[src/rtl/pulse_scheduler_pkg.sv]
// rtl/pulse_scheduler_pkg.sv - shared types and helpers for the pulse scheduler
// Purpose: FSM state encoding and the round-robin index step used by the arbiter.
// Ports: none (package).
package pulse_scheduler_pkg;

    typedef enum logic [1:0] {
        ST_IDLE  = 2'd0,
        ST_PULSE = 2'd1,
        ST_GAP   = 2'd2
    } state_t;

    // Next index in round-robin order, wrapping to 0 after the last channel.
    // Out-of-range indices also wrap to 0 so the arbiter always lands on a legal channel.
    function automatic int rr_next_index(input int index, input int channels);
        return (index + 1 >= channels) ? 0 : index + 1;
    endfunction

endpackage

[src/rtl/round_robin_arbiter.sv]
// rtl/round_robin_arbiter.sv - combinational round-robin arbiter
// Purpose: picks the first requesting channel after last_grant, wrapping around.
// Ports:
//   request     in  CHANNELS  per-channel request vector
//   last_grant  in  ID_WIDTH  index granted most recently
//   grant       out CHANNELS  one-hot grant (all zero when nothing requests)
//   grant_index out ID_WIDTH  index of the granted channel
//   grant_valid out 1         some channel is granted
module round_robin_arbiter #(
    parameter int CHANNELS = 4,
    localparam int ID_WIDTH = (CHANNELS > 1) ? $clog2(CHANNELS) : 1
) (
    input  logic [CHANNELS-1:0] request,
    input  logic [ID_WIDTH-1:0] last_grant,
    output logic [CHANNELS-1:0] grant,
    output logic [ID_WIDTH-1:0] grant_index,
    output logic                grant_valid
);
    import pulse_scheduler_pkg::*;

    int                candidate;
    logic [ID_WIDTH-1:0] cand_idx;

    // Walk CHANNELS positions starting just after last_grant; the first hit wins,
    // so last_grant itself is checked last.
    always_comb begin
        grant       = '0;
        grant_index = '0;
        grant_valid = 1'b0;
        candidate   = int'(last_grant);
        cand_idx    = '0;
        for (int step = 0; step < CHANNELS; step++) begin
            candidate = rr_next_index(candidate, CHANNELS);
            cand_idx  = ID_WIDTH'(candidate);
            if (!grant_valid && request[cand_idx]) begin
                grant_valid     = 1'b1;
                grant[cand_idx] = 1'b1;
                grant_index     = cand_idx;
            end
        end
    end

endmodule

[src/rtl/pulse_scheduler.sv]
// rtl/pulse_scheduler.sv - multi-channel pulse scheduler onto one shared pulse line
// Purpose: per-channel saturating pending counters drained round-robin as single-cycle
//          pulses separated by at least GAP_CYCLES low cycles.
// Ports:
//   clock          in  1                 single clock
//   reset          in  1                 synchronous active-high reset
//   pulse_in       in  CHANNELS          per-channel pulse requests (one per high cycle)
//   busy           out CHANNELS          counter saturated, new pulses are dropped
//   pulse_out      out 1                 registered single-cycle output pulse
//   pulse_channel  out CHANNEL_ID_WIDTH  owner of the current/last pulse_out
//   active         out 1                 pending pulses exist or FSM not idle
module pulse_scheduler #(
    parameter int CHANNELS            = 4,
    parameter int PULSE_COUNTER_WIDTH = 3,
    parameter int GAP_CYCLES          = 1,
    localparam int CHANNEL_ID_WIDTH   = (CHANNELS > 1) ? $clog2(CHANNELS) : 1
) (
    input  logic                        clock,
    input  logic                        reset,
    input  logic [CHANNELS-1:0]         pulse_in,
    output logic [CHANNELS-1:0]         busy,
    output logic                        pulse_out,
    output logic [CHANNEL_ID_WIDTH-1:0] pulse_channel,
    output logic                        active
);
    import pulse_scheduler_pkg::*;

    localparam logic [PULSE_COUNTER_WIDTH-1:0] COUNT_MAX = '1;
    localparam logic [PULSE_COUNTER_WIDTH-1:0] COUNT_ONE = PULSE_COUNTER_WIDTH'(1);
    localparam int                             GAP_W     = (GAP_CYCLES > 1) ? $clog2(GAP_CYCLES + 1) : 1;
    localparam logic [GAP_W-1:0]               GAP_LOAD  = GAP_W'(GAP_CYCLES);
    localparam logic [GAP_W-1:0]               GAP_LAST  = GAP_W'(1);

    logic [CHANNELS-1:0]         accepted;
    logic [CHANNELS-1:0]         request;
    logic [CHANNELS-1:0]         count_nonzero;
    logic [CHANNELS-1:0]         grant_onehot;
    logic [CHANNEL_ID_WIDTH-1:0] grant_index;
    logic [CHANNEL_ID_WIDTH-1:0] last_grant;
    logic                        grant_valid;
    logic                        grant_window;
    logic                        grant_fire;
    state_t                      state;
    logic [GAP_W-1:0]            gap_count;

    // Grants are only taken while idle or on the final gap cycle, which is what
    // enforces the minimum spacing between output pulses.
    assign grant_window = (state == ST_IDLE) || ((state == ST_GAP) && (gap_count == GAP_LAST));
    assign grant_fire   = grant_window && grant_valid;

    generate
        for (genvar i = 0; i < CHANNELS; i++) begin : g_channel
            logic [PULSE_COUNTER_WIDTH-1:0] count;

            assign busy[i]          = (count == COUNT_MAX);
            assign count_nonzero[i] = (count != '0);
            assign accepted[i]      = pulse_in[i] & ~busy[i];
            // The accepted-pulse bypass lets an idle scheduler fire on the next cycle.
            assign request[i]       = count_nonzero[i] | accepted[i];

            always_ff @(posedge clock) begin
                if (reset) begin
                    count <= '0;
                end else if (grant_fire && grant_onehot[i]) begin
                    // Accepted and granted together cancel out, even at zero.
                    if (!accepted[i]) begin
                        count <= count - COUNT_ONE;
                    end
                end else if (accepted[i]) begin
                    count <= count + COUNT_ONE;
                end
            end
        end
    endgenerate

    round_robin_arbiter #(
        .CHANNELS (CHANNELS)
    ) u_arbiter (
        .request     (request),
        .last_grant  (last_grant),
        .grant       (grant_onehot),
        .grant_index (grant_index),
        .grant_valid (grant_valid)
    );

    always_ff @(posedge clock) begin
        if (reset) begin
            state         <= ST_IDLE;
            gap_count     <= '0;
            pulse_out     <= 1'b0;
            pulse_channel <= '0;
            last_grant    <= CHANNEL_ID_WIDTH'(CHANNELS - 1);
        end else begin
            pulse_out <= 1'b0;
            case (state)
                ST_IDLE: begin
                    if (grant_fire) begin
                        pulse_out     <= 1'b1;
                        pulse_channel <= grant_index;
                        last_grant    <= grant_index;
                        state         <= ST_PULSE;
                    end
                end
                ST_PULSE: begin
                    gap_count <= GAP_LOAD;
                    state     <= ST_GAP;
                end
                ST_GAP: begin
                    if (gap_count == GAP_LAST) begin
                        if (grant_fire) begin
                            pulse_out     <= 1'b1;
                            pulse_channel <= grant_index;
                            last_grant    <= grant_index;
                            state         <= ST_PULSE;
                        end else begin
                            state <= ST_IDLE;
                        end
                    end else begin
                        gap_count <= gap_count - GAP_LAST;
                    end
                end
                default: begin
                    state <= ST_IDLE;
                end
            endcase
        end
    end

    assign active = (|count_nonzero) | (state != ST_IDLE);

endmodule

[config.mk]
export PLATFORM = ihp-sg13g2
export DESIGN_NAME = pulse_scheduler
export DESIGN_NICKNAME = d
export VERILOG_FILES = /design/src/rtl/pulse_scheduler_pkg.sv /design/src/rtl/round_robin_arbiter.sv /design/src/rtl/pulse_scheduler.sv
export SDC_FILE = /design/constraint.sdc
export NUM_CORES = 1
export LEC_CHECK = 0
export ABC_AREA = 1
export BUFFER_PORTS_ARGS = -buffer_cell sg13g2_buf_4
export CAP_MARGIN = 40
export CELL_PAD_IN_SITES_DETAIL_PLACEMENT = 0
export CELL_PAD_IN_SITES_GLOBAL_PLACEMENT = 1
export CORE_AREA = 20 20 107 93
export DETAILED_ROUTE_END_ITERATION = 6
export DIE_AREA = 0 0 127 113
export GPL_TIMING_DRIVEN = 0
export HOLD_SLACK_MARGIN = 0.03
export PLACE_DENSITY = 0.82
export SYNTH_ARGS = -nofsm -noshare
export SYNTH_HDL_FRONTEND = slang
export SYNTH_SLANG_ARGS = --single-unit
[constraint.sdc]
create_clock -name clock -period 2.65 [get_ports clock]
set_clock_uncertainty 0.1 [all_clocks]
set_input_delay 0 -clock clock [delete_from_list [all_inputs] [get_ports clock]]
set_output_delay 0 -clock clock [all_outputs]
set_load 0.03 [all_outputs]
Word-level counts from Yosys, hierarchy flattened --
Index checks and enable logic that the tools add are counted.
Storage, ports and cells: output and inout bits 8, memory bits (writable) 0, bits in latches 0, memory bits (read-only) 0, memories kept 0, register bits after elaboration 20
Operators by class: reductions and logical operators 36, shift-type cells 0, divide/modulo/power cells 0, add/sub/neg operators 13, bitwise operators 16, equality and inequality tests 12, $mul 0, mux-type cells 59, magnitude comparators 12
Operators by type and width (number):
- $add 32x2->32 const B | 3
- $ge 32x4->1 const B | 3
- $mux 32 | 3
- $mux 3 | 12
- $mux 2 | 11
- $mux 1 | 16
- $mux 4 | 4
- $reduce_bool 2->1 | 7
- $logic_and 1x1->1 | 13
- $add 3x1->3 const B | 4
- $eq 3x3->1 const B | 4
- $lt 2x3->1 const B | 4
- $ne 2x2->1 const B | 6
- $or 4x4->4 | 3
- $reduce_and 2->1 | 6
- $reduce_bool 3->1 | 4
- $sub 3x1->3 const B | 4
- $bmux 1 s2 | 4
- $demux 1 s2 | 4
- $ge 2x1->1 const B | 4
- $pmux 2 s2 | 2
- $pmux 2 s3 | 1
- $or 1x1->1 | 5
- $and 1x1->1 | 4
- 11 further kinds | 17

Depth between registers and ports, before layout --
Gate-level depths: netlist (run 1).
depth after elaboration 21, mapped depth 18

Cells and area by module --
A second synthesis (run 1) with hierarchy kept.
Second synthesis, totals: cell total of the unflattened synthesis 226, area total of the unflattened synthesis 2707.1 um^2
By module, submodules not included:
- pulse_scheduler | area an instance 2168.2 um^2, cells each 163, seq. area each 979.8 um^2, instances 1
- round_robin_arbiter | area an instance 538.9 um^2, cells each 63, seq. area each 0.0 um^2, instances 1

Worst setup path before layout (run 1) --
OpenSTA, ideal clock, no wires.
path kind register to register, start register last_grant[0], end register g_channel[3].count[1], buffers on the path 1, cell stages (with the launch flop) 15, setup slack 1141 ps, library setup time 124 ps, period minus slack after synthesis 1509 ps, data required time 2426 ps, arrival time 1284 ps, cell sequence dfrbpq_1 buf_4 nand2_1 o21ai_1 nand2_2 nand2_2 inv_1 a21oi_2 nor2b_2 nand2_2 nand2_2 nand2_2 inv_2 nand2_1 a21oi_2
Between the ends: longest elaborated chain between the ends 21, elaborated cells between the ends (all ways) 63, those cells by class 4 x add/sub; 12 x order compare; 1 x eq/ne; 29 x mux; 3 x bitwise; 14 x reduce/logical
Ends and longest elaborated chain:
- from (decl) | RTL line pulse_scheduler.sv:39 | logic [CHANNEL_ID_WIDTH-1:0] last_grant;
- from (signal assigned) | RTL line pulse_scheduler.sv:92 | last_grant <= CHANNEL_ID_WIDTH'(CHANNELS - 1);
- from (signal assigned) | RTL line pulse_scheduler.sv:100 | last_grant <= grant_index;
- from (signal assigned) | RTL line pulse_scheduler.sv:113 | last_grant <= grant_index;
- $add 2x1->3 (*) | RTL line pulse_scheduler_pkg.sv:15 | return (index + 1 >= channels) ? 0 : index + 1;
- $ge 3x3->1 | RTL line pulse_scheduler_pkg.sv:15
- $mux 32 (*) | RTL line pulse_scheduler_pkg.sv:15
- $add 32x2->32 | RTL line pulse_scheduler_pkg.sv:15
- $ge 32x4->1 | RTL line pulse_scheduler_pkg.sv:15
- $mux 32 | RTL line pulse_scheduler_pkg.sv:15
- $add 32x2->32 | RTL line pulse_scheduler_pkg.sv:15
- $ge 32x4->1 | RTL line pulse_scheduler_pkg.sv:15
- (+5 left out)
- $logic_and 1x1->1 (not written as such) | RTL line round_robin_arbiter.sv:37 | grant[cand_idx] = 1'b1;
- $mux 1 (not written as such) | RTL line round_robin_arbiter.sv:37
- $demux 1 s2 | RTL line round_robin_arbiter.sv:37
- $or 4x4->4 (no source line)
- $mux 4 | RTL line round_robin_arbiter.sv:35 | if (!grant_valid && request[cand_idx]) begin
- $logic_and 1x1->1 (*) | RTL line pulse_scheduler.sv:64 | end else if (grant_fire && grant_onehot[i]) begin
- $ne 2x2->1 (no source line) or $reduce_bool 2->1 (tied branches)
- $reduce_and 2->1 (no source line)
- to (signal assigned) | RTL line pulse_scheduler.sv:67 | count <= count - COUNT_ONE;
- to (signal assigned) | RTL line pulse_scheduler.sv:70 | count <= count + COUNT_ONE;
- to (decl) | RTL line pulse_scheduler.sv:53 | logic [PULSE_COUNTER_WIDTH-1:0] count;
Every way passes the cells marked *; elsewhere a longest branch is shown, timed or not. The select of a mux whose other input is x is not followed. A chain may end at the register's enable or synchronous reset.

Final worst setup path (run 1) --
start register last_grant[0], end register g_channel[1].count[2]
Between the ends: longest elaborated chain between the ends 21, elaborated cells between the ends (all ways) 63, those cells by class 4 x add/sub; 12 x order compare; 1 x eq/ne; 29 x mux; 3 x bitwise; 14 x reduce/logical
Ends and longest elaborated chain (RTL line):
- $add 2x1->3 (*) | pulse_scheduler_pkg.sv:15
- $ge 3x3->1 | pulse_scheduler_pkg.sv:15
- $mux 32 (*) | pulse_scheduler_pkg.sv:15
- $add 32x2->32 | pulse_scheduler_pkg.sv:15
- $ge 32x4->1 | pulse_scheduler_pkg.sv:15
- $mux 32 | pulse_scheduler_pkg.sv:15
- $add 32x2->32 | pulse_scheduler_pkg.sv:15
- $ge 32x4->1 | pulse_scheduler_pkg.sv:15
- (+5 left out)
- $logic_and 1x1->1 (not written as such) | round_robin_arbiter.sv:37
- $mux 1 (not written as such) | round_robin_arbiter.sv:37
- $demux 1 s2 | round_robin_arbiter.sv:37
- $or 4x4->4 (no source line)
- $mux 4 | round_robin_arbiter.sv:35
- $logic_and 1x1->1 (*) | pulse_scheduler.sv:64
- $ne 2x2->1 (no source line) or $reduce_bool 2->1 (tied branches)
- $reduce_and 2->1 (no source line)
- to (signal assigned) | pulse_scheduler.sv:67
- to (signal assigned) | pulse_scheduler.sv:70
- to (decl) | pulse_scheduler.sv:53
Marked as above.

==> results.py, run 1 <==
metrics = {
    "worst_setup_path": {
        "arrival_ns": 1.98,
        "cpMostUsedCell": "nand2_2",
        "cp_cell_sequence": "buf_4, buf_1, nand2_1, o21ai_1, nand2_2, nand2_2, inv_1, a21oi_2, inv_4, nor2_2, nand2_2, nor2_1, inv_4, nor2b_2, nor2_1, nor2b_2",
        "critical_path_class": "reg -> reg",
        "path_delay_family": "simple AND/OR/NAND/NOR gates",
        "crit_buf_inv": 5,
        "endpoint_kind": "register",
        "cp-start-kind": "register",
        "crit_fanout": 8,
        "cpMaxStageDelayCell": "dfrbpq_1",
        "crit_path_max_incr_delay_ns": 0.26,
        "crit_required_ns": 2.63,
    },
    "grt": {
        "metal3_usage_pct": 8.760,
        "grt_max_degree": 9,
        "grt_use_metal4_pct": 0,
        "grt_usage_pct": 5.298,
        "busiest_layer": "Metal2",
        "grt_pass1_vias": 1539,
        "grt_first_pass_wirelength_um": 8568,
        "antenna_found_initial": 0,
        "grt_overflow_total": 0,
        "grtUsagemetal2_pct": 12.97,
    },
    "clock_network": {
        "clock_path_buffers": 2,
        "cts_sinks": 20,
        "cts_root_buf": "buf_4",
        "cts_htree_levels": 2,
        "clk_latency_ns": 0.19,
        "cts-resized-gates": 0,
        "cts_inserted_buffers": 5,
        "cts_tree": "built",
        "clk_pin_slew_ns": 0.04,
    },
    "layout": {
        "nets": 277,
        "layout_commonest_cell": "nand2_1",
        "area_growth_pct": 15.14,
        "fin_area_mm2": 0.003270,
        "layout_common_cells": "nand2_1 (38), nand3_1 (30), nor2_1 (29)",
        "stdcell_count": 269,
        "num_antenna_cells": 0,
        "drive_gt1_share_pct": 24.54,
    },
    "sta": {
        "max_freq_mhz": 498.7,
        "final.setup.worst_slack_ns": 0.6446,
        "hold_violations": 0,
        "finalMaxSlewViolations": 0,
        "finalSetupViolCount": 0,
        "fin_tns_setup_ns": 0,
        "fin_crit_sh_pct": 75.68,
        "rsz0062_at_grt": "false",
        "slew_headroom_pct": 90.28,
        "worst_pin_slew_ns": 0.2437,
        "fanout_violations": 0,
        "fin_crit_ns": 2.005,
    },
    "hold_path": {
        "hold_class": "in -> reg",
    },
    "routing": {
        "finalWirelength_um": 4959,
        "drtIter0Drc": 70,
        "wl_per_cell_um": 18.43,
        "drc": 0,
        "drt-vias-per-instance": 5.431,
        "via_count": 1461,
        "ant_nets": 0,
        "firstDrtPassIters": 4,
    },
    "yosys": {
        "synth_seq_area_share_pct": 34.50,
        "ys.flop_type": "dfrbpq_1",
        "ys_seq_elements": 20,
        "yosysTopAreaCell": "dfrbpq_1",
        "ys_types": 26,
        "ys_warn_count": 1,
        "synthTopCellsByArea": "dfrbpq_1 (35%), nand2_1 (9.7%), nand3_1 (9.6%)",
        "avgSynthCellArea_um2": 12.45,
        "synth_cells": 228,
        "synth_top_area_share_pct": 34.50,
        "syn_area_mm2": 0.002840,
    },
    "floorplan": {
        "ioPinCount": 14,
        "core-area_mm2": 0.005879,
        "die_h_um": 113,
        "rows": 18,
        "die_w_um": 127,
        "initial_utilization_pct": 48.30,
        "die_area_mm2": 0.01435,
        "taps": 0,
    },
    "power": {
        "peakVddDrop_v": 0.006653,
        "leakage_nw": 172.8,
        "p_per_area_mw_per_mm2": 516.3,
        "finalPower_mw": 1.688,
    },
    "outcome": {
        "status": "complete, no violations",
    },
    "placed_design": {
        "portBuffers": 12,
        "post-dp-hpwl_um": 4000,
        "dp_cells": 263,
        "dpl-instance-area_mm2": 0.003181,
        "dp_slack_ns": 0.6762,
        "place.gp.congestion": 0.4531,
    },
    "flow_run": {
        "cap_violations": 0,
    },
}
cells in the mapped netlist, types with 2 or more instances:
master and instances:
nor3_1 4, nor2_1 29, inv_1 20, nor2b_1 2, nor2_2 7, nor2b_2 6, a21oi_2 3, nor3_2 2
nand4_1 4, a21oi_1 11, inv_2 5, nand3_1 30, nand2_1 38, buf_4 2, nand2_2 20, nand2b_1 4
nand3b_1 2, xnor2_1 6, dfrbpq_1 20, o21ai_1 5, inv_4 3
timing repair:
action,in CTS,in global routing
hold buffers,1,0
endpoints found under the hold margin,1,0
setup buffers,0,0
area by class of cell:
class	instances	area [µm²]
multi-input cells	176	1638
repair buffers	17	219.5
fillers	371	2609
plain buffers	3	36.29
tie cells	20	145.2
flip-flops and latches	20	979.8
inverters	28	177.8
clock buffers	5	72.58
registers in the layout (all words and copies together) (netlist names):
signal / cells
state: 2
g_channel.count: 12
pulse_channel: 2
pulse_out: 1
last_grant: 2
gap_count: 1
tightest hold or removal path, stage by stage:
cell and delay (ns):
buf_4 0.07, inv_1 0.05, nor2_1 0.05, xnor2_1 0.13, nand2_1 0.06, a21oi_1 0.05
layer usage:
metal,vias up,wire length [µm]
Metal1,808,-
Metal2,643,2546
Metal3,10,2343
Metal4,0,69
Metal5,-,0
logic make-up after synthesis:
logic type	synth area share [%]
other cells	0.2556
simple gates	47.03
xor+xnor	3.067
compound gates	7.604
flops	34.50
buf+inv	7.540
path summary, 6_finish.rpt:
| kind | from | endpoint | slack (ns) | depth (start not counted) |
|---|---|---|---|---|
| min | pulse_in[2] | g_channel[2].count[1]$_SDFFE_PP0P_ | 0.14 | 6 |
| max | last_grant[0]$_SDFFE_PP1P_ | g_channel[1].count[2]$_SDFFE_PP0P_ | 0.64 | 16 |
| min reg2reg | pulse_channel[0]$_SDFFE_PP0P_ | pulse_channel[0]$_SDFFE_PP0P_ | 0.21 | 2 |
| max reg2reg | last_grant[0]$_SDFFE_PP1P_ | g_channel[1].count[2]$_SDFFE_PP0P_ | 0.64 | 16 |
through the flow:
step                utilization, %  hold WS, ns
global route                 55.62       0.1718
CTS                          55.62       0.1490
floorplan                        -      0.05005
detailed placement           54.10      0.04942
finish                       55.62       0.1446
global placement             53.61      0.08145
where the power goes:
part           total [mW]  internal [mW]  switching (mW)
clock               0.140         0.0695          0.0707
combinational       0.912          0.358           0.554
sequential          0.635          0.567          0.0684
(Power assumes the default switching activity.)
==> run 2, diff against run 1 <==
--- a/config.mk
+++ b/config.mk
@@ -10,12 +10,12 @@
 export CAP_MARGIN = 40
 export CELL_PAD_IN_SITES_DETAIL_PLACEMENT = 0
 export CELL_PAD_IN_SITES_GLOBAL_PLACEMENT = 1
-export CORE_AREA = 20 20 107 93
+export CORE_AREA = 20 20 113 98
 export DETAILED_ROUTE_END_ITERATION = 6
-export DIE_AREA = 0 0 127 113
+export DIE_AREA = 0 0 133 118
 export GPL_TIMING_DRIVEN = 0
 export HOLD_SLACK_MARGIN = 0.03
-export PLACE_DENSITY = 0.82
+export PLACE_DENSITY = 0.76
 export SYNTH_ARGS = -nofsm -noshare
 export SYNTH_HDL_FRONTEND = slang
 export SYNTH_SLANG_ARGS = --single-unit
==> constraint.sdc (replaced) <==
create_clock -name clock -period 1.7 [get_ports clock]
set_clock_uncertainty 0.1 [all_clocks]
set_input_delay 0 -clock clock [delete_from_list [all_inputs] [get_ports clock]]
set_output_delay 0 -clock clock [all_outputs]
set_load 0.03 [all_outputs]
==> run 2 against run 1 <==
  * The flow now finishes with violations (negative setup slack)
  * Routed wire length up 16%
  * Final area up 14%
  * Critical path depth unchanged
  * Fmax up 14%
==> results.py, run 2 (synthesis gave the netlist of run 1 again) <==
metrics = {
    "placed_design": {
        "post-dp-hpwl_um": 4080,
        "dpl-instance-area_mm2": 0.003181,
        "place.gp.congestion": 0.4630,
        "dp_cells": 263,
        "portBuffers": 12,
        "dp_slack_ns": -0.2347,
    },
    "clock_network": {
        "clk_pin_slew_ns": 0.04,
        "cts_sinks": 20,
        "cts_tree": "built",
        "clock_path_buffers": 2,
        "clk_latency_ns": 0.19,
        "cts_root_buf": "buf_4",
        "cts_htree_levels": 2,
        "cts_inserted_buffers": 5,
    },
    "layout": {
        "layout_common_cells": "buf_1 (40), nand2_1 (32), nand3_1 (30)",
        "top_register": "g_channel.count",
        "layout_commonest_cell": "buf_1",
        "fin_area_mm2": 0.003720,
        "area_growth_pct": 30.99,
        "num_antenna_cells": 0,
        "stdcell_count": 312,
        "nets": 320,
        "post-route-util_pct": 55.90,
        "largest_reg_flops": 12,
        "drive_gt1_share_pct": 30.13,
    },
    "worst_setup_path": {
        "r2r_start": "g_channel[0].count[0]$_SDFFE_PP0P_",
        "endpoint_kind": "register",
        "cp-start-kind": "register",
        "regToRegEndpoint": "g_channel[0].count[2]$_SDFFE_PP0P_",
        "critical_path_class": "reg -> reg",
        "arrival_ns": 1.75,
        "rr_worst_depth": 16,
        "crit_fanout": 5,
        "crit_required_ns": 1.68,
        "reg2reg_slack_ns": -0.06,
    },
    "routing": {
        "drtIter0Drc": 70,
        "via_count": 1596,
        "ant_nets": 0,
        "finalWirelength_um": 5753,
        "drc": 0,
        "drt-vias-per-instance": 5.115,
        "wl_per_cell_um": 18.44,
        "firstDrtPassIters": 4,
    },
    "grt": {
        "antenna_found_initial": 0,
        "grt_max_degree": 9,
        "grt_usage_pct": 5.088,
        "grt_overflow_total": 0,
        "grt_first_pass_wirelength_um": 9043,
        "grt_pass1_vias": 1585,
    },
    "floorplan": {
        "die_w_um": 133,
        "ioPinCount": 14,
        "initial_utilization_pct": 42.68,
        "taps": 0,
        "rows": 19,
        "die_h_um": 118,
        "die_area_mm2": 0.01569,
        "core-area_mm2": 0.006653,
    },
    "sta": {
        "finalMaxSlewViolations": 0,
        "hold_violations": 0,
        "fin_crit_ns": 1.764,
        "max_freq_mhz": 566.9,
        "timing.hold.ws_ns": 0.1423,
        "worst_pin_slew_ns": 0.1973,
        "slew_headroom_pct": 92.13,
        "final.setup.worst_slack_ns": -0.06405,
        "finalSetupViolCount": 7,
        "fin_crit_sh_pct": 103.8,
        "fin_tns_setup_ns": -0.2700,
        "fanout_violations": 0,
        "rsz0062_at_grt": "true",
    },
    "hold_path": {
        "min_to": "g_channel[1].count[0]$_SDFFE_PP0P_",
        "hp-start": "pulse_in[1]",
        "hold_class": "in -> reg",
        "min_path_cells": 7,
    },
    "power": {
        "leakage_nw": 197.2,
        "finalPower_mw": 3.048,
        "peakVddDrop_v": 0.007773,
        "p_per_area_mw_per_mm2": 819.5,
    },
    "outcome": {
        "violations": "negative setup slack",
        "status": "complete, but fails checks",
    },
    "flow_run": {
        "cap_violations": 0,
    },
}
[run 2: cell count changes in the layout (fill, tap and decap cells not counted), moves of 2 or more]
cell      delta
dfrbpq_1     -7
buf_1       +35
buf_2        +5
nand2_2      +6
nor2_2       +5
buf_8        +2
nor2_1       -5
dfrbpq_2     +7
nand2_1      -6
[run 2: power by group]
part	total [mW]	switching (mW)	internal (mW)
clock	0.220	0.112	0.108
sequential	1.01	0.109	0.897
combinational	1.82	1.01	0.813
[run 2: timing repair]
action | in CTS | in global routing
hold buffers | 1 | 0
setup buffers | 23 | 23
pin swaps | 12 | 23
hold endpoints to repair | 1 | 0
setup endpoints to repair | 12 | 14
gates resized for setup | 9 | 23
[run 2: area by class of cell]
cell class                 instances  area (µm²)
buffer                             3       45.36
inverter                          28       179.6
sequential                        20       992.5
fill                             413        2934
clock buffer                       5       72.58
tie                               20       145.2
timing repair buffer              60       602.4
multi-input combinational        176        1682
[run 2: worst max path at each step]
stage | from | end | slack (ns) | cells after the start
finish | g_channel[0].count[0]$_SDFFE_PP0P_ | g_channel[0].count[2]$_SDFFE_PP0P_ | -0.06 | 16
global route | g_channel[0].count[0]$_SDFFE_PP0P_ | g_channel[0].count[2]$_SDFFE_PP0P_ | -0.23 | 16
CTS | g_channel[2].count[0]$_SDFFE_PP0P_ | g_channel[2].count[0]$_SDFFE_PP0P_ | 0.01 | 14
detailed placement | last_grant[0]$_SDFFE_PP1P_ | g_channel[3].count[1]$_SDFFE_PP0P_ | -0.23 | 15
global placement | last_grant[0]$_SDFFE_PP1P_ | g_channel[3].count[1]$_SDFFE_PP0P_ | -0.08 | 14
floorplan | last_grant[0]$_SDFFE_PP1P_ | g_channel[3].count[1]$_SDFFE_PP0P_ | 0.19 | 14
[run 2: worst max-delay path, cell delays in order, from the launching register on]
cell      delay, ns
dfrbpq_2       0.20
nor2_2         0.08
nand3_1        0.14
buf_1          0.11
buf_1          0.06
buf_1          0.06
buf_1          0.06
buf_1          0.07
o21ai_1        0.10
nand2b_1       0.09
nand3_1        0.12
nand2_2        0.08
xnor2_1        0.09
buf_2          0.11
nand3_1        0.07
nand2_1        0.04
nor2_1         0.03
[run 2: layer usage]
| metal | global-route usage (%) | vias to the layer above | routed length, µm |
|---|---|---|---|
| Metal1 | - | 896 | - |
| Metal3 | 8.275 | 24 | 2533 |
| Metal5 | 0 | - | 0 |
| Metal4 | 0.2707 | 0 | 151 |
| Metal2 | 12.33 | 676 | 3068 |
==> run 3, diff against run 2 <==
--- a/config.mk
+++ b/config.mk
@@ -10,12 +10,12 @@
 export CAP_MARGIN = 40
 export CELL_PAD_IN_SITES_DETAIL_PLACEMENT = 0
 export CELL_PAD_IN_SITES_GLOBAL_PLACEMENT = 1
-export CORE_AREA = 20 20 113 98
+export CORE_AREA = 20 20 122 105
 export DETAILED_ROUTE_END_ITERATION = 6
-export DIE_AREA = 0 0 133 118
+export DIE_AREA = 0 0 142 125
 export GPL_TIMING_DRIVEN = 0
 export HOLD_SLACK_MARGIN = 0.03
-export PLACE_DENSITY = 0.76
+export PLACE_DENSITY = 0.65
 export SYNTH_ARGS = -nofsm -noshare
 export SYNTH_HDL_FRONTEND = slang
 export SYNTH_SLANG_ARGS = --single-unit
==> run 3 against run 2 <==
  * The flow still finishes with violations (negative setup slack)
  * First-iteration DRC count is 8.6% higher
  * Core utilization is 7.6 points lower
  * Register-to-register slack better by 0.03 ns
  * Count of clock-buffer cells in the layout stayed put
  * Clock power hardly changed
  * Total power is 4.9% higher
  * Critical path depth stayed put
  * Routed wire length is 5.9% higher
  * Critical endpoint is now g_channel[2].count[1]$_SDFFE_PP0P_
  * Largest power group unchanged
==> results.py, run 3 (synthesis gave the netlist of run 1 again) <==
metrics = {
    "outcome": {
        "status": "complete, but fails checks",
        "violations": "negative setup slack",
    },
    "placed_design": {
        "post-dp-hpwl_um": 4186,
        "dpl-instance-area_mm2": 0.003181,
        "dp_slack_ns": -0.2322,
        "portBuffers": 12,
        "place.gp.congestion": 0.4613,
    },
    "hold_path": {
        "hold_class": "in -> reg",
        "hp-start": "pulse_in[2]",
        "min_to": "g_channel[2].count[1]$_SDFFE_PP0P_",
        "min_path_cells": 7,
    },
    "worst_setup_path": {
        "endpoint_kind": "register",
        "cp-start-kind": "register",
        "critical_path_class": "reg -> reg",
        "regToRegEndpoint": "g_channel[2].count[1]$_SDFFE_PP0P_",
        "r2r_start": "last_grant[0]$_SDFFE_PP1P_",
        "arrival_ns": 1.70,
        "crit_required_ns": 1.67,
        "crit_fanout": 8,
        "rr_worst_depth": 16,
        "reg2reg_slack_ns": -0.03,
    },
    "floorplan": {
        "rows": 21,
        "core-area_mm2": 0.008078,
        "die_w_um": 142,
        "die_area_mm2": 0.01775,
        "taps": 0,
        "initial_utilization_pct": 35.15,
        "die_h_um": 125,
        "ioPinCount": 14,
    },
    "sta": {
        "fin_crit_ns": 1.735,
        "worst_pin_slew_ns": 0.2198,
        "hold_violations": 0,
        "fin_tns_setup_ns": -0.1428,
        "finalMaxSlewViolations": 0,
        "rsz0062_at_grt": "true",
        "timing.hold.ws_ns": 0.1448,
        "fin_crit_sh_pct": 102.1,
        "slew_headroom_pct": 91.24,
        "fanout_violations": 0,
        "finalSetupViolCount": 9,
        "max_freq_mhz": 576.4,
        "final.setup.worst_slack_ns": -0.03485,
    },
    "routing": {
        "firstDrtPassIters": 4,
        "finalWirelength_um": 6090,
        "ant_nets": 0,
        "drt-vias-per-instance": 4.997,
        "via_count": 1649,
        "drc": 0,
        "wl_per_cell_um": 18.45,
        "drtIter0Drc": 76,
    },
    "layout": {
        "fillerInstances": 537,
        "multi_input_area_mm2": 0.001696,
        "fin_area_mm2": 0.003901,
        "drive_gt1_share_pct": 30.00,
        "layout_commonest_cell": "buf_1",
        "nets": 338,
        "num_antenna_cells": 0,
        "top_register": "g_channel.count",
        "area_growth_pct": 37.38,
        "layout_common_cells": "buf_1 (54), nand2_1 (32), nand3_1 (30)",
        "largest_reg_flops": 12,
        "regArea_um2": 992.5,
    },
    "grt": {
        "antenna_found_initial": 0,
        "grt_pass1_vias": 1618,
        "grt_first_pass_wirelength_um": 9338,
        "grt_max_degree": 9,
        "grt_usage_pct": 4.640,
        "grt_overflow_total": 0,
    },
    "clock_network": {
        "cts_sinks": 20,
        "cts_root_buf": "buf_4",
        "cts_inserted_buffers": 5,
        "cts_htree_levels": 2,
        "cts_tree": "built",
        "clk_pin_slew_ns": 0.05,
        "clk_latency_ns": 0.19,
        "clock_path_buffers": 2,
    },
    "power": {
        "p_per_area_mw_per_mm2": 819.5,
        "peakVddDrop_v": 0.006636,
        "leakage_nw": 271.8,
    },
    "flow_run": {
        "cap_violations": 0,
    },
}
## run 3: cell type report
cell class | instances | area share, %
clock buffer | 5 | 1.860
inverter | 28 | 4.605
timing repair buffer | 78 | 19.72
tie | 20 | 3.721
sequential | 20 | 25.44
multi-input combinational | 176 | 43.49
buffer | 3 | 1.163
## run 3: how the worst max path moves through the flow
stage | start | end | slack [ns] | cells after the start
floorplan | last_grant[0]$_SDFFE_PP1P_ | g_channel[3].count[1]$_SDFFE_PP0P_ | 0.19 | 14
global placement | last_grant[1]$_SDFFE_PP1P_ | g_channel[0].count[2]$_SDFFE_PP0P_ | -0.1 | 14
detailed placement | last_grant[0]$_SDFFE_PP1P_ | g_channel[1].count[2]$_SDFFE_PP0P_ | -0.23 | 16
CTS | last_grant[0]$_SDFFE_PP1P_ | g_channel[0].count[2]$_SDFFE_PP0P_ | 0.004 | 14
global route | last_grant[0]$_SDFFE_PP1P_ | g_channel[3].count[0]$_SDFFE_PP0P_ | -0.16 | 17
finish | last_grant[0]$_SDFFE_PP1P_ | g_channel[2].count[1]$_SDFFE_PP0P_ | -0.03 | 16
## run 3: power breakdown
group / switching, mW / total (mW) / internal [mW]
Combinational: 1.05 / 1.97 / 0.922
Sequential: 0.109 / 1.01 / 0.897
Clock: 0.114 / 0.223 / 0.108
Total: 1.27 / 3.20 / 1.93
## run 3: metal layers
| layer | vias to the layer above | GRT usage (%) | part of all wire, % | wire length [µm] |
|---|---|---|---|---|
| Metal1 | 931 | - | - | - |
| Metal2 | 690 | 10.97 | 53 | 3217 |
| Metal3 | 28 | 7.910 | 44 | 2689 |
| Metal4 | 0 | 0 | 3.0 | 184 |
| Metal5 | - | 0 | 0 | 0 |
## run 3: worst max-delay path: stages (launching register included)
cell      delay, ns
dfrbpq_2       0.22
inv_4          0.04
buf_16         0.07
buf_4          0.08
nor2_2         0.04
nor2_2         0.11
nand3_1        0.16
nand2_2        0.10
buf_1          0.10
nand3b_1       0.08
nand3_1        0.07
nand2_2        0.06
xnor2_1        0.11
buf_1          0.09
inv_1          0.06
nand2_1        0.06
a21oi_1        0.06
## run 3: what timing repair did
action / in CTS / in global routing
resized for setup: 10 / 25
pin swaps: 12 / 24
endpoints found under the setup margin: 12 / 14
setup buffers: 29 / 34
hold buffers: 1 / 0
hold endpoints to repair: 1 / 0
## run 3: stage by stage
step | instances | power (mW) | util (%)
after floorplan | 247 | 2.111 | -
after global placement | 259 | 2.416 | 39.02
after detailed placement | 263 | 2.418 | 39.38
after CTS | 298 | 2.846 | 43.71
after global routing | 330 | 3.441 | 48.29
final | 330 | 3.197 | 48.29
